**src/rtl/apu_issue_ctrl.sv**
```systemverilog
// apu_issue_ctrl: core-side APU initiator with tag scoreboard, ID-matched writeback and sticky fflags
module apu_issue_ctrl #(
  parameter int NB_ARGS         = 2,
  parameter int DATA_WIDTH      = 32,
  parameter int OPCODE_WIDTH    = 6,
  parameter int FLAGS_IN_WIDTH  = 15,
  parameter int FLAGS_OUT_WIDTH = 5,
  parameter int ID_WIDTH        = 9,
  parameter int NB_OUTSTANDING  = 4,
  parameter int REG_ADDR_WIDTH  = 5
) (
  input  logic                          clk,
  input  logic                          rst_n,
  input  logic                          issue_valid_i,
  output logic                          issue_ready_o,
  input  logic [NB_ARGS*DATA_WIDTH-1:0] issue_operands_i,
  input  logic [OPCODE_WIDTH-1:0]       issue_op_i,
  input  logic [FLAGS_IN_WIDTH-1:0]     issue_flags_i,
  input  logic [REG_ADDR_WIDTH-1:0]     issue_rd_i,
  output logic                          apu_req_o,
  input  logic                          apu_gnt_i,
  output logic [ID_WIDTH-1:0]           apu_ID_o,
  output logic [NB_ARGS*DATA_WIDTH-1:0] apu_operands_o,
  output logic [OPCODE_WIDTH-1:0]       apu_op_o,
  output logic [FLAGS_IN_WIDTH-1:0]     apu_flags_o,
  output logic                          apu_rready_o,
  input  logic                          apu_rvalid_i,
  input  logic [DATA_WIDTH-1:0]         apu_rdata_i,
  input  logic [FLAGS_OUT_WIDTH-1:0]    apu_rflags_i,
  input  logic [ID_WIDTH-1:0]           apu_rID_i,
  output logic                          wb_valid_o,
  output logic [REG_ADDR_WIDTH-1:0]     wb_rd_o,
  output logic [DATA_WIDTH-1:0]         wb_data_o,
  output logic [FLAGS_OUT_WIDTH-1:0]    wb_flags_o,
  output logic [FLAGS_OUT_WIDTH-1:0]    fflags_o,
  input  logic                          fflags_clr_i,
  output logic                          spurious_o,
  output logic                          busy_o
);
  localparam int SLOT_W = $clog2(NB_OUTSTANDING);
  typedef enum logic {EMPTY, PENDING} req_state_e;
  req_state_e state_q, state_d;
  logic [NB_OUTSTANDING-1:0] valid_q, valid_d;
  logic [REG_ADDR_WIDTH-1:0] rd_q [NB_OUTSTANDING];
  logic [ID_WIDTH-1:0] id_q;
  logic [NB_ARGS*DATA_WIDTH-1:0] operands_q;
  logic [OPCODE_WIDTH-1:0] op_q;
  logic [FLAGS_IN_WIDTH-1:0] flags_q;
  logic wb_valid_q, spurious_q;
  logic [REG_ADDR_WIDTH-1:0] wb_rd_q;
  logic [DATA_WIDTH-1:0] wb_data_q;
  logic [FLAGS_OUT_WIDTH-1:0] wb_flags_q, fflags_q, fflags_d;
  logic [SLOT_W-1:0] alloc_idx, rsp_idx;
  logic free_avail, waw, accept, rsp_tag_ok, rsp_hit;
  // Lowest free slot and write-after-write hazard against every pending destination
  always_comb begin
    alloc_idx = '0;
    waw = 1'b0;
    for (int i = NB_OUTSTANDING - 1; i >= 0; i--) begin
      if (!valid_q[i]) alloc_idx = SLOT_W'(i);
      if (valid_q[i] && rd_q[i] == issue_rd_i) waw = 1'b1;
    end
  end
  assign free_avail    = ~&valid_q;
  assign issue_ready_o = rst_n & ((state_q == EMPTY) | apu_gnt_i) & free_avail & ~waw;
  assign accept        = issue_valid_i & issue_ready_o;
  assign rsp_idx       = apu_rID_i[SLOT_W-1:0];
  assign rsp_tag_ok    = (apu_rID_i >> SLOT_W) == '0;
  assign rsp_hit       = apu_rvalid_i & rsp_tag_ok & valid_q[rsp_idx];
  // Request register state
  always_ff @(posedge clk or negedge rst_n) begin
    if (!rst_n) state_q <= EMPTY;
    else state_q <= state_d;
  end
  // A new acceptance always refills the register; a grant without refill empties it
  always_comb begin
    state_d = accept ? PENDING : (state_q == PENDING && apu_gnt_i) ? EMPTY : state_q;
  end
  // Request strobe decoded from the register state
  always_comb begin
    apu_req_o = state_q == PENDING;
  end
  // Request payload, held stable until the next acceptance
  always_ff @(posedge clk or negedge rst_n) begin
    if (!rst_n) begin
      id_q       <= '0;
      operands_q <= '0;
      op_q       <= '0;
      flags_q    <= '0;
    end else if (accept) begin
      id_q       <= ID_WIDTH'(alloc_idx);
      operands_q <= issue_operands_i;
      op_q       <= issue_op_i;
      flags_q    <= issue_flags_i;
    end
  end
  // Release on a matching response and allocate on acceptance; allocation only sees free slots so the two never collide
  always_comb begin
    valid_d = valid_q;
    if (rsp_hit) valid_d[rsp_idx] = 1'b0;
    if (accept) valid_d[alloc_idx] = 1'b1;
  end
  // Scoreboard state
  always_ff @(posedge clk or negedge rst_n) begin
    if (!rst_n) begin
      valid_q <= '0;
      for (int i = 0; i < NB_OUTSTANDING; i++) rd_q[i] <= '0;
    end else begin
      valid_q <= valid_d;
      if (accept) rd_q[alloc_idx] <= issue_rd_i;
    end
  end
  // Sticky status: a clear drops history but keeps the flags of a coincident writeback
  always_comb begin
    fflags_d = (fflags_clr_i ? '0 : fflags_q) | (rsp_hit ? apu_rflags_i : '0);
  end
  // Registered writeback, spurious pulse and sticky status
  always_ff @(posedge clk or negedge rst_n) begin
    if (!rst_n) begin
      wb_valid_q <= 1'b0;
      spurious_q <= 1'b0;
      wb_rd_q    <= '0;
      wb_data_q  <= '0;
      wb_flags_q <= '0;
      fflags_q   <= '0;
    end else begin
      wb_valid_q <= rsp_hit;
      spurious_q <= apu_rvalid_i & ~rsp_hit;
      fflags_q   <= fflags_d;
      if (rsp_hit) begin
        wb_rd_q    <= rd_q[rsp_idx];
        wb_data_q  <= apu_rdata_i;
        wb_flags_q <= apu_rflags_i;
      end
    end
  end
  assign apu_ID_o       = id_q;
  assign apu_operands_o = operands_q;
  assign apu_op_o       = op_q;
  assign apu_flags_o    = flags_q;
  assign apu_rready_o   = 1'b1;
  assign wb_valid_o     = wb_valid_q;
  assign wb_rd_o        = wb_rd_q;
  assign wb_data_o      = wb_data_q;
  assign wb_flags_o     = wb_flags_q;
  assign fflags_o       = fflags_q;
  assign spurious_o     = spurious_q;
  assign busy_o         = (state_q == PENDING) | (|valid_q);
endmodule
```
**config.mk**
```make
export PLATFORM = ihp-sg13g2
export DESIGN_NAME = apu_issue_ctrl
export DESIGN_NICKNAME = d
export VERILOG_FILES = /design/src/rtl/apu_issue_ctrl.sv
export SDC_FILE = /design/constraint.sdc
export NUM_CORES = 1
export LEC_CHECK = 0
export BUFFER_PORTS_ARGS = -buffer_cell sg13g2_buf_2
export CORE_MARGIN = 22
export CORE_UTILIZATION = 49
export CTS_CLUSTER_SIZE = 8
export DETAILED_ROUTE_END_ITERATION = 8
export PLACE_DENSITY = 0.81
export SYNTH_ARGS = -nofsm -noshare
export SYNTH_HDL_FRONTEND = slang
export SYNTH_SLANG_ARGS = --single-unit
```
**constraint.sdc**
```tcl
create_clock -name clk -period 1.9 [get_ports clk]
set_clock_uncertainty 0.1 [all_clocks]
set_input_delay 0.38 -clock clk [delete_from_list [all_inputs] [get_ports clk]]
set_output_delay 0.38 -clock clk [all_outputs]
set_load 0.02 [all_outputs]
```
==> metrics, run 1 <==
status complete, but fails checks; failing checks fanout limit; Initial Utilization 0.499; Iter 0 DRT Violations around 200; CP peak stage delay approximately 0.20 ns; initial antenna violation count 0; Slew Viols, Final 0; Tightest Pin Transition 0.317 ns; # nets final 946; CTS H-tree depth 5; crit end category primary output; synthesized cell area between 10,000 and 15,000 µm²; crit path kind flop to primary output; Clk pin slew, worst setup/hold paths 0.03 ns; Clk Tree Root Cell buf_8; DP Area 14,800 µm²; vias in the first global route around 5,200; WL final 28,300 µm; DR vias/cell 5.73; drt first pass iters 4; Avg WL per Cell 35.2 µm; dpl hpwl 23,200 µm; power density cells ~800 nW/µm²; first-pass GRT wire length 40,300 µm; synth top area cells dfrbpq_1 (65%), mux2_1 (21%), xor2_1 (2.0%), mux4_1 (1.9%), buf_8 (1.6%); post-synth top area share 0.649; main flop type after synthesis dfrbpq_1; # clock sinks 161; CTS max path bufs 3; Post-Place Worst Slack -0.0555 ns; routability cong. 0.592; Warnings, synthesis 1; Post-Syn Instances 443; sequential fraction of the synthesis area 0.649; CTS tree built; Slew HR 0.874; Fin. Hold Viols 0; worst skew pair latency 0.37 ns; GR Util All Layers 0.0906; setup bufs post-CTS 0; Worst Path Max Fanout 3; total power 13.0 mW; Final Instance Area about 16,000 µm²; crit path launch type flop; worst hold path type primary input to flop; core area 24,300 µm²; setup slack, reg-to-reg 0.26 ns; num rows 41; port bufs 280; n_taps 0; DR DRC count 0; maximum vdd drop 7.94 mV; Via Count 4,598; crit path cell chain xor2_1, nor4_1, a22oi_1, and2_1, and3_1, buf_2; CP top delay family simple AND/OR/NAND/NOR gates; Die W 201 µm; post-cts resize count 0; P_leak 659 nW; CTS Buf Count 49; remaining global-route overflow 0; fmax roughly 560 MHz; share of post-route cells with drive strength above 1 0.430; number of distinct library cells after synthesis 26; Final ANT Viol Nets 0; die area ~41,000 µm²; largest net degree at the start of global routing 17; crit path time final 1.77 ns; arrival time worst endpoint ~1.3 ns; Worst EP required 1.42 ns; top-count cell post-synth dfrbpq_1; Post-synth top cells dfrbpq_1 (161), mux2_1 (143), xor2_1 (17); fin worst setup slack 0.129 ns; post-synth top area cell dfrbpq_1; Die H 201 µm; Slowest-stage cell, CP dfrbpq_1; Final setup viols 0; RSZ-0062 raised after global routing false; Max-Cap Viols 0; Final Cycle Share 0.932; P&R area growth vs syn 34.1%; Seq cells post-synth 161; Ports 289; Antenna Cells 0; Post-Syn Area per Cell approximately 27 µm²; max-fanout violation count 1; Bufs and invs on worst path 1; CTS Hold Bufs 0
[tightest hold or removal path: stages]
cell,delay [ns]
buf_2,0.06
inv_1,0.05
nor2_1,0.04
[routing by layer]
metal	wire (µm)	vias to the layer above	track usage	part of all wire
Metal1	-	2391	-	-
Metal2	15400	2168	0.230	0.54
Metal3	12500	39	0.143	0.44
Metal4	357	0	0	0.013
Metal5	0	-	0	0
[worst paths after layout]
kind,startpoint,endpoint,cells after the start
hold / removal,apu_rvalid_i,spurious_o$_DFF_PN0_,3
setup / recovery,rd_q[8]$_DFFE_PN0P_,issue_ready_o,6
min in group asynchronous,rst_n,rd_q[10]$_DFFE_PN0P_,1
max in group asynchronous,rst_n,apu_flags_o[14]$_DFFE_PN0P_,5
setup reg to reg,rd_q[11]$_DFFE_PN0P_,apu_flags_o[5]$_DFFE_PN0P_,8
hold reg to reg,apu_ID_o[1]$_DFFE_PN0P_,apu_ID_o[1]$_DFFE_PN0P_,2
[layout by cell type, fill, tap and decap left out]
cell,count
dfrbpq_1,161
o21ai_1,15
buf_4,5
nor2_1,2
or3_1,2
buf_16,16
nor3_1,2
buf_1,48
a21oi_1,2
nor4_1,5
buf_8,34
nand4_1,4
nand2b_1,8
and3_1,1
buf_2,288
tiehi,1
tielo,7
nor4_2,2
inv_1,11
and2_1,4
xnor2_1,3
mux4_1,6
xor2_1,17
mux2_1,143
a22oi_1,1
nand2_1,13
nand3_1,2
[power by group]
| part | switching (mW) | internal, mW | total (mW) |
|---|---|---|---|
| Combinational | 1.38 | 1.45 | 2.83 |
| Sequential | 0.437 | 6.17 | 6.61 |
| Clock | 1.09 | 2.49 | 3.58 |
[sequential cells by signal (all words and copies together) (netlist names)]
signal,cells
apu_operands_o,64
apu_flags_o,15
wb_data_o,32
wb_flags_o,5
valid_q,4
apu_op_o,6
spurious_o,1
apu_ID_o,2
rd_q,20
wb_rd_o,5
wb_valid_o,1
fflags_o,5
apu_req_o,1
[cell type report]
cell class / count / area [µm²]
Fill cell: 1035 / 8050
Sequential cell: 161 / 7890
Multi-Input combinational cell: 232 / 3710
Timing Repair Buffer: 342 / 3060
Clock buffer: 49 / 1500
Tie cell: 8 / 58.1
Inverter: 10 / 54.4
Clock inverter: 1 / 5.44
[through the flow]
step                      hold slack [ns]  setup TNS [ns]   util  instances
final                              0.0876               0  0.669        803
after global placement              0.175               0  0.607        753
after detailed placement            0.178           -1.04  0.607        753
after floorplan                     0.209               0      -        449
after global routing               0.0691               0  0.669        803
after CTS                          0.0702               0  0.669        803
[kinds of logic (layout without fill, tap and decap cells)]
family,Yosys count,after routing,synth area share
other,2,8,0.00120
multiplexers,149,149,0.232
flip-flops,161,161,0.649
AND/OR/NAND/NOR,45,45,0.0348
buffers and inverters,48,402,0.0445
XOR/XNOR,20,20,0.0239
AO/OA/AOI/OAI,18,18,0.0136
Note: power is estimated with default switching activity, not from simulation.
==> run 2, diff against run 1 <==
--- a/config.mk
+++ b/config.mk
@@ -10,7 +10,7 @@
 export CORE_UTILIZATION = 49
 export CTS_CLUSTER_SIZE = 8
 export DETAILED_ROUTE_END_ITERATION = 8
-export PLACE_DENSITY = 0.81
+export PLACE_DENSITY = 0.84
 export SYNTH_ARGS = -nofsm -noshare
 export SYNTH_HDL_FRONTEND = slang
 export SYNTH_SLANG_ARGS = --single-unit
==> run 2 against run 1 <==
The run still ends with fanout limit unresolved. Combinational power is essentially flat. First-iteration DRC count shrank 22%. Flip-flop and latch count is the same. Die area is the same. Critical endpoint unchanged.
==> metrics, run 2 (synthesized netlist as in run 1, its figures left out) <==
worst skew pair latency 0.37 ns (about the same); post-cts resize count 0 (unchanged); initial antenna violation count 0 (unchanged); final core utilization 0.669 (about the same); commonest non-fill, non-tap cell in the layout buf_2; RSZ-0062 raised after global routing false; remaining global-route overflow 0 (unchanged); worst hold path type primary input to flop; max-fanout violation count 1 (unchanged); Die H 201 µm (unchanged); Worst Setup EP issue_ready_o; CTS max path bufs 3 (unchanged); die area 40,600 µm² (unchanged); CTS Hold Bufs 0 (unchanged); # clock sinks 161 (unchanged); Slew HR 0.861 (-0.0123); fin worst setup slack 0.127 ns (-0.00173 ns); Power Internal 10.1 mW (about the same); failing checks fanout limit; maximum vdd drop 11.1 mV (+40%); core area 24,300 µm² (unchanged); Via Count 4,706 (+2.3%); setup TNS 0 ns (unchanged); Final setup viols 0 (unchanged); DR DRC count 0 (unchanged); first-pass GRT wire length 40,900 µm (+1.5%); n_taps 0 (unchanged); routability cong. 0.595 (+0.44%); routed wl Metal3 12,100 µm (-3.6%); Ports 289 (unchanged); Clk pin slew, worst setup/hold paths 0.03 ns (about the same); Fin. Hold Viols 0 (unchanged); Initial Utilization 0.499 (unchanged); DP Area 14,800 µm² (about the same); CTS tree built; worst r2r dst apu_operands_o[50]$_DFFE_PN0P_; CP startpoint rd_q[1]$_DFFE_PN0P_; setup slack, reg-to-reg 0.33 ns (+0.07 ns); Final ANT Viol Nets 0 (unchanged); GR Util All Layers 0.0919 (+0.00129); dpl hpwl 23,000 µm (-0.84%); Sw Ratio 0.225 (+0.00140); Clk pwr share 0.274 (about the same); arrival time worst endpoint 1.29 ns (about the same); Flop pwr share 0.508 (about the same); number of flip-flops under the largest register name 64 (unchanged); final hold slack 0.107 ns (+0.0192 ns); Final Cycle Share 0.933 (about the same); Comb pwr share 0.218 (about the same); port bufs 280 (unchanged); WL Metal2 16,200 µm (+4.9%); total power 13.1 mW (+0.27%); crit end category primary output; Metal4 wire length 569 µm (+59%); most frequent cells in the layout buf_2 (288), dfrbpq_1 (161), mux2_1 (143), buf_1 (41), buf_8 (36); final std cells w/o fill 798 (-0.62%); P_leak 664 nW (+0.79%); num rows 41 (unchanged); Post-Place Worst Slack 0.0315 ns (+0.0870 ns); placed cell count 748 (-0.66%); drt first pass iters 4 (unchanged); crit path kind flop to primary output; Max-Cap Viols 0 (unchanged); Slew Viols, Final 0 (unchanged); status complete, but fails checks; RR Startpoint rd_q[1]$_DFFE_PN0P_; filler cell count 1,011 (-2.3%); vias in the first global route 5,061 (-2.0%); P&R area growth vs syn 34.0% (about the same); Iter 0 DRT Violations 159 (-22%); setup bufs post-CTS 0 (unchanged); crit path time final 1.77 ns (+0.00173 ns); share of post-route cells with drive strength above 1 0.435 (+0.00520); fmax 564 MHz (about the same); WL final 28,800 µm (+1.8%); Tightest Pin Transition 0.348 ns (+0.0308 ns); Final Instance Area 16,300 µm² (about the same); Clk Tree Root Cell buf_8; CTS Buf Count 49 (unchanged); Reg2Reg Depth 7 (-1); Die W 201 µm (unchanged); Switching Power 2.93 mW (+0.90%); Avg WL per Cell 36.1 µm (+2.5%); CTS H-tree depth 5 (unchanged); Worst EP required 1.42 ns (about the same); crit path launch type flop; power density cells 802 nW/µm² (+0.29%); largest net degree at the start of global routing 17 (unchanged); Antenna Cells 0 (unchanged); DR vias/cell 5.90 (+3.0%); # nets final 941 (-0.53%); Worst Path Max Fanout 3 (unchanged)
run 2: cell types whose count changed in the layout (fill, tap and decap cells not counted):
cell / change
buf_8: +2
buf_1: -7
run 2: worst min path at each step:
stage / cells after the start / endpoint / from / slack (ns)
2_1_floorplan: 2 / valid_q[3]$_DFF_PN0_ / valid_q[3]$_DFF_PN0_ / 0.21
3_3_place_gp: 2 / wb_flags_o[2]$_DFFE_PN0P_ / wb_flags_o[2]$_DFFE_PN0P_ / 0.17
3_5_place_dp: 2 / wb_flags_o[2]$_DFFE_PN0P_ / wb_flags_o[2]$_DFFE_PN0P_ / 0.17
4_1_cts: 2 / wb_data_o[24]$_DFFE_PN0P_ / apu_rdata_i[24] / 0.08
5_1_grt: 2 / apu_operands_o[19]$_DFFE_PN0P_ / issue_operands_i[19] / 0.08
6_report: 2 / apu_operands_o[58]$_DFFE_PN0P_ / issue_operands_i[58] / 0.11
run 2: power by group through the flow:
stage	Combinational, mW	Clock (mW)	Sequential (mW)
after floorplan	1.06	0	7.10
after CTS	2.87	3.61	6.65
after global routing	3.02	3.76	6.74
final	2.84	3.58	6.64
after global placement	2.79	0	6.63
after detailed placement	2.85	0	6.67
run 2: routing by layer:
| metal | GRT usage | up-vias | share of wire |
|---|---|---|---|
| Metal1 | - | 2382 | - |
| Metal2 | 0.243 | 2225 | 0.56 |
| Metal3 | 0.137 | 97 | 0.42 |
| Metal4 | 0 | 2 | 0.020 |
| Metal5 | 0 | - | 0.00017 |
run 2: critical path, stage by stage, from the launching register on:
cell and delay, ns:
dfrbpq_1 0.20, xor2_1 0.15, nor4_1 0.06, a22oi_1 0.11, and2_1 0.14, and3_1 0.14, buf_2 0.12
run 2: area by class of cell:
class	count	area, µm²	share of cell area
clock inverters	1	5.44	0.000334
inverters	10	54.4	0.00334
clock buffers	49	1500	0.0924
tie cells	8	58.1	0.00357
repair buffers	337	3050	0.188
flip-flops and latches	161	7890	0.485
multi-input cells	232	3710	0.228
==> run 3, diff against run 2 <==
--- a/config.mk
+++ b/config.mk
@@ -10,7 +10,7 @@
 export CORE_UTILIZATION = 49
 export CTS_CLUSTER_SIZE = 8
 export DETAILED_ROUTE_END_ITERATION = 8
-export PLACE_DENSITY = 0.84
+export PLACE_DENSITY = 0.88
 export SYNTH_ARGS = -nofsm -noshare
 export SYNTH_HDL_FRONTEND = slang
 export SYNTH_SLANG_ARGS = --single-unit
==> run 3 against run 2 <==
The run still ends with fanout limit unresolved. Wire length grew 0.68%. Hold slack got worse by 0.0044 ns. Worst setup slack lost 0.058 ns. Sequential share of layout area barely moved. Flip-flop and latch count is the same. Clock power hardly changed. Critical endpoint unchanged. Largest power group unchanged.
==> metrics, run 3 (synthesized netlist as in run 1, its figures left out) <==
total power 13.1 mW (+0.28%); GR Util All Layers 0.0925 (+0.000562); P_leak 662 nW (-0.33%); WL final 29,000 µm (+0.68%); Die H 201 µm (unchanged); n_taps 0 (unchanged); maximum vdd drop 9.47 mV (-15%); Iter 0 DRT Violations 191 (+20%); most frequent cells in the layout buf_2 (287), dfrbpq_1 (161), mux2_1 (143), buf_1 (39), buf_8 (38); core area 24,300 µm² (unchanged); port bufs 280 (unchanged); worst hold path type primary input to flop; Clk pwr share 0.274 (about the same); CTS H-tree depth 5 (unchanged); routability cong. 0.606 (+1.9%); crit path launch type flop; Comb pwr share 0.219 (about the same); Power Internal 10.1 mW (about the same); dpl hpwl 23,200 µm (+0.96%); status complete, but fails checks; final std cells w/o fill 796 (-0.25%); drt first pass iters 4 (unchanged); CTS max path bufs 3 (unchanged); RSZ-0062 raised after global routing false; max-fanout violation count 1 (unchanged); Clk Tree Root Cell buf_8; Hold Path End apu_operands_o[44]$_DFFE_PN0P_; Tightest Pin Transition 0.323 ns (-0.0244 ns); Die W 201 µm (unchanged); crit path time final 1.83 ns (+0.0582 ns); Slew HR 0.871 (+0.00973); Sw Ratio 0.227 (+0.00187); num rows 41 (unchanged); fmax 546 MHz (-3.2%); placed cell count 746 (-0.27%); Max-Cap Viols 0 (unchanged); Clk pin slew, worst setup/hold paths 0.03 ns (about the same); power density cells 804 nW/µm² (+0.23%); Slew Viols, Final 0 (unchanged); setup slack, reg-to-reg 0.31 ns (-0.02 ns); worst skew pair latency 0.37 ns (about the same); WL Metal2 15,700 µm (-2.7%); CTS Hold Bufs 0 (unchanged); arrival time worst endpoint 1.35 ns (+0.06 ns); first-pass GRT wire length 40,900 µm (about the same); Antenna Cells 0 (unchanged); # nets final 939 (-0.21%); DR vias/cell 5.81 (-1.4%); Via Count 4,628 (-1.7%); Initial Utilization 0.499 (unchanged); Avg WL per Cell 36.4 µm (+0.93%); CTS Buf Count 49 (unchanged); Worst EP required 1.42 ns (about the same); CTS tree built; Fin. Hold Viols 0 (unchanged); share of post-route cells with drive strength above 1 0.436 (+0.00109); crit end category primary output; vias in the first global route 5,066 (+0.099%); initial antenna violation count 0 (unchanged); Reg2Reg Depth 8 (+1); Ports 289 (unchanged); Metal4 wire length 522 µm (-8.3%); setup TNS 0 ns (unchanged); # clock sinks 161 (unchanged); final core utilization 0.669 (about the same); Final Instance Area 16,300 µm² (about the same); DP Area 14,800 µm² (about the same); number of flip-flops under the largest register name 64 (unchanged); remaining global-route overflow 0 (unchanged); Switching Power 2.97 mW (+1.1%); Worst Path Max Fanout 3 (unchanged); routed wl Metal3 12,800 µm (+5.6%); largest net degree at the start of global routing 17 (unchanged); Final Cycle Share 0.964 (+0.0306); Final setup viols 0 (unchanged); commonest non-fill, non-tap cell in the layout buf_2; hold path startpoint issue_operands_i[44]; Flop pwr share 0.507 (about the same); depth of the worst hold-timing path 2 (unchanged); Final ANT Viol Nets 0 (unchanged); P&R area growth vs syn 34.1% (about the same); failing checks fanout limit; die area 40,600 µm² (unchanged); worst r2r dst apu_operands_o[31]$_DFFE_PN0P_; DR DRC count 0 (unchanged); RR Startpoint rd_q[7]$_DFFE_PN0P_; setup bufs post-CTS 0 (unchanged); crit path kind flop to primary output
## run 3: cell count changes in the layout (fill, tap and decap cells not counted), sizes merged
cell	previous run	this run
buf	386	384
## run 3: power by group through the flow
| stage | registers [mW] | logic [mW] | clock network, mW |
|---|---|---|---|
| detailed placement | 6.66 | 2.88 | 0 |
| global placement | 6.62 | 2.82 | 0 |
| global route | 6.72 | 3.05 | 3.78 |
| CTS | 6.65 | 2.90 | 3.63 |
| floorplan | 7.10 | 1.06 | 0 |
| finish | 6.64 | 2.87 | 3.59 |
## run 3: worst max-delay path, stage by stage, from the launching register on
cell      delay (ns)
dfrbpq_1        0.21
xor2_1          0.13
nor4_1          0.17
a22oi_1         0.13
and2_1          0.13
and3_1          0.11
buf_2           0.11
## run 3: routing by layer
| metal | vias up | GRT usage | part of all wire |
|---|---|---|---|
| Metal5 | - | 0 | 0 |
| Metal4 | 0 | 0.00234 | 0.018 |
| Metal3 | 58 | 0.145 | 0.44 |
| Metal2 | 2186 | 0.233 | 0.54 |
| Metal1 | 2384 | - | - |
## run 3: worst max path at each step
stage                         startpoint                              to  slack [ns]  depth (start not counted)
floorplan                  issue_rd_i[0]             rd_q[1]$_DFFE_PN0P_        0.35                          9
global placement           issue_rd_i[4]  apu_operands_o[22]$_DFFE_PN0P_        0.07                          9
detailed placement         issue_rd_i[4]  apu_operands_o[19]$_DFFE_PN0P_        0.03                          9
CTS                 rd_q[16]$_DFFE_PN0P_                   issue_ready_o        0.05                          6
global route         rd_q[3]$_DFFE_PN0P_                   issue_ready_o        0.03                          6
finish               rd_q[7]$_DFFE_PN0P_                   issue_ready_o        0.07                          6
## run 3: stage by stage
stage,setup WS (ns),hold slack [ns]
detailed placement,0.0298,0.182
global route,0.0322,0.0543
global placement,0.0716,0.176
floorplan,0.351,0.209
finish,0.0689,0.102
CTS,0.0540,0.0618
## run 3: layout make-up
cell class / instances / area [µm²]
Clock buffer: 49 / 1500
Clock inverter: 1 / 5.44
Tie cell: 8 / 58.1
Multi-Input combinational cell: 232 / 3710
Fill cell: 1034 / 8040
Sequential cell: 161 / 7890
Inverter: 10 / 54.4
Timing Repair Buffer: 335 / 3060
## run 3: what timing repair did
action,in CTS,in global routing
endpoints found under the setup margin,0,1
resized for setup,0,1
endpoints found under the hold margin,0,0
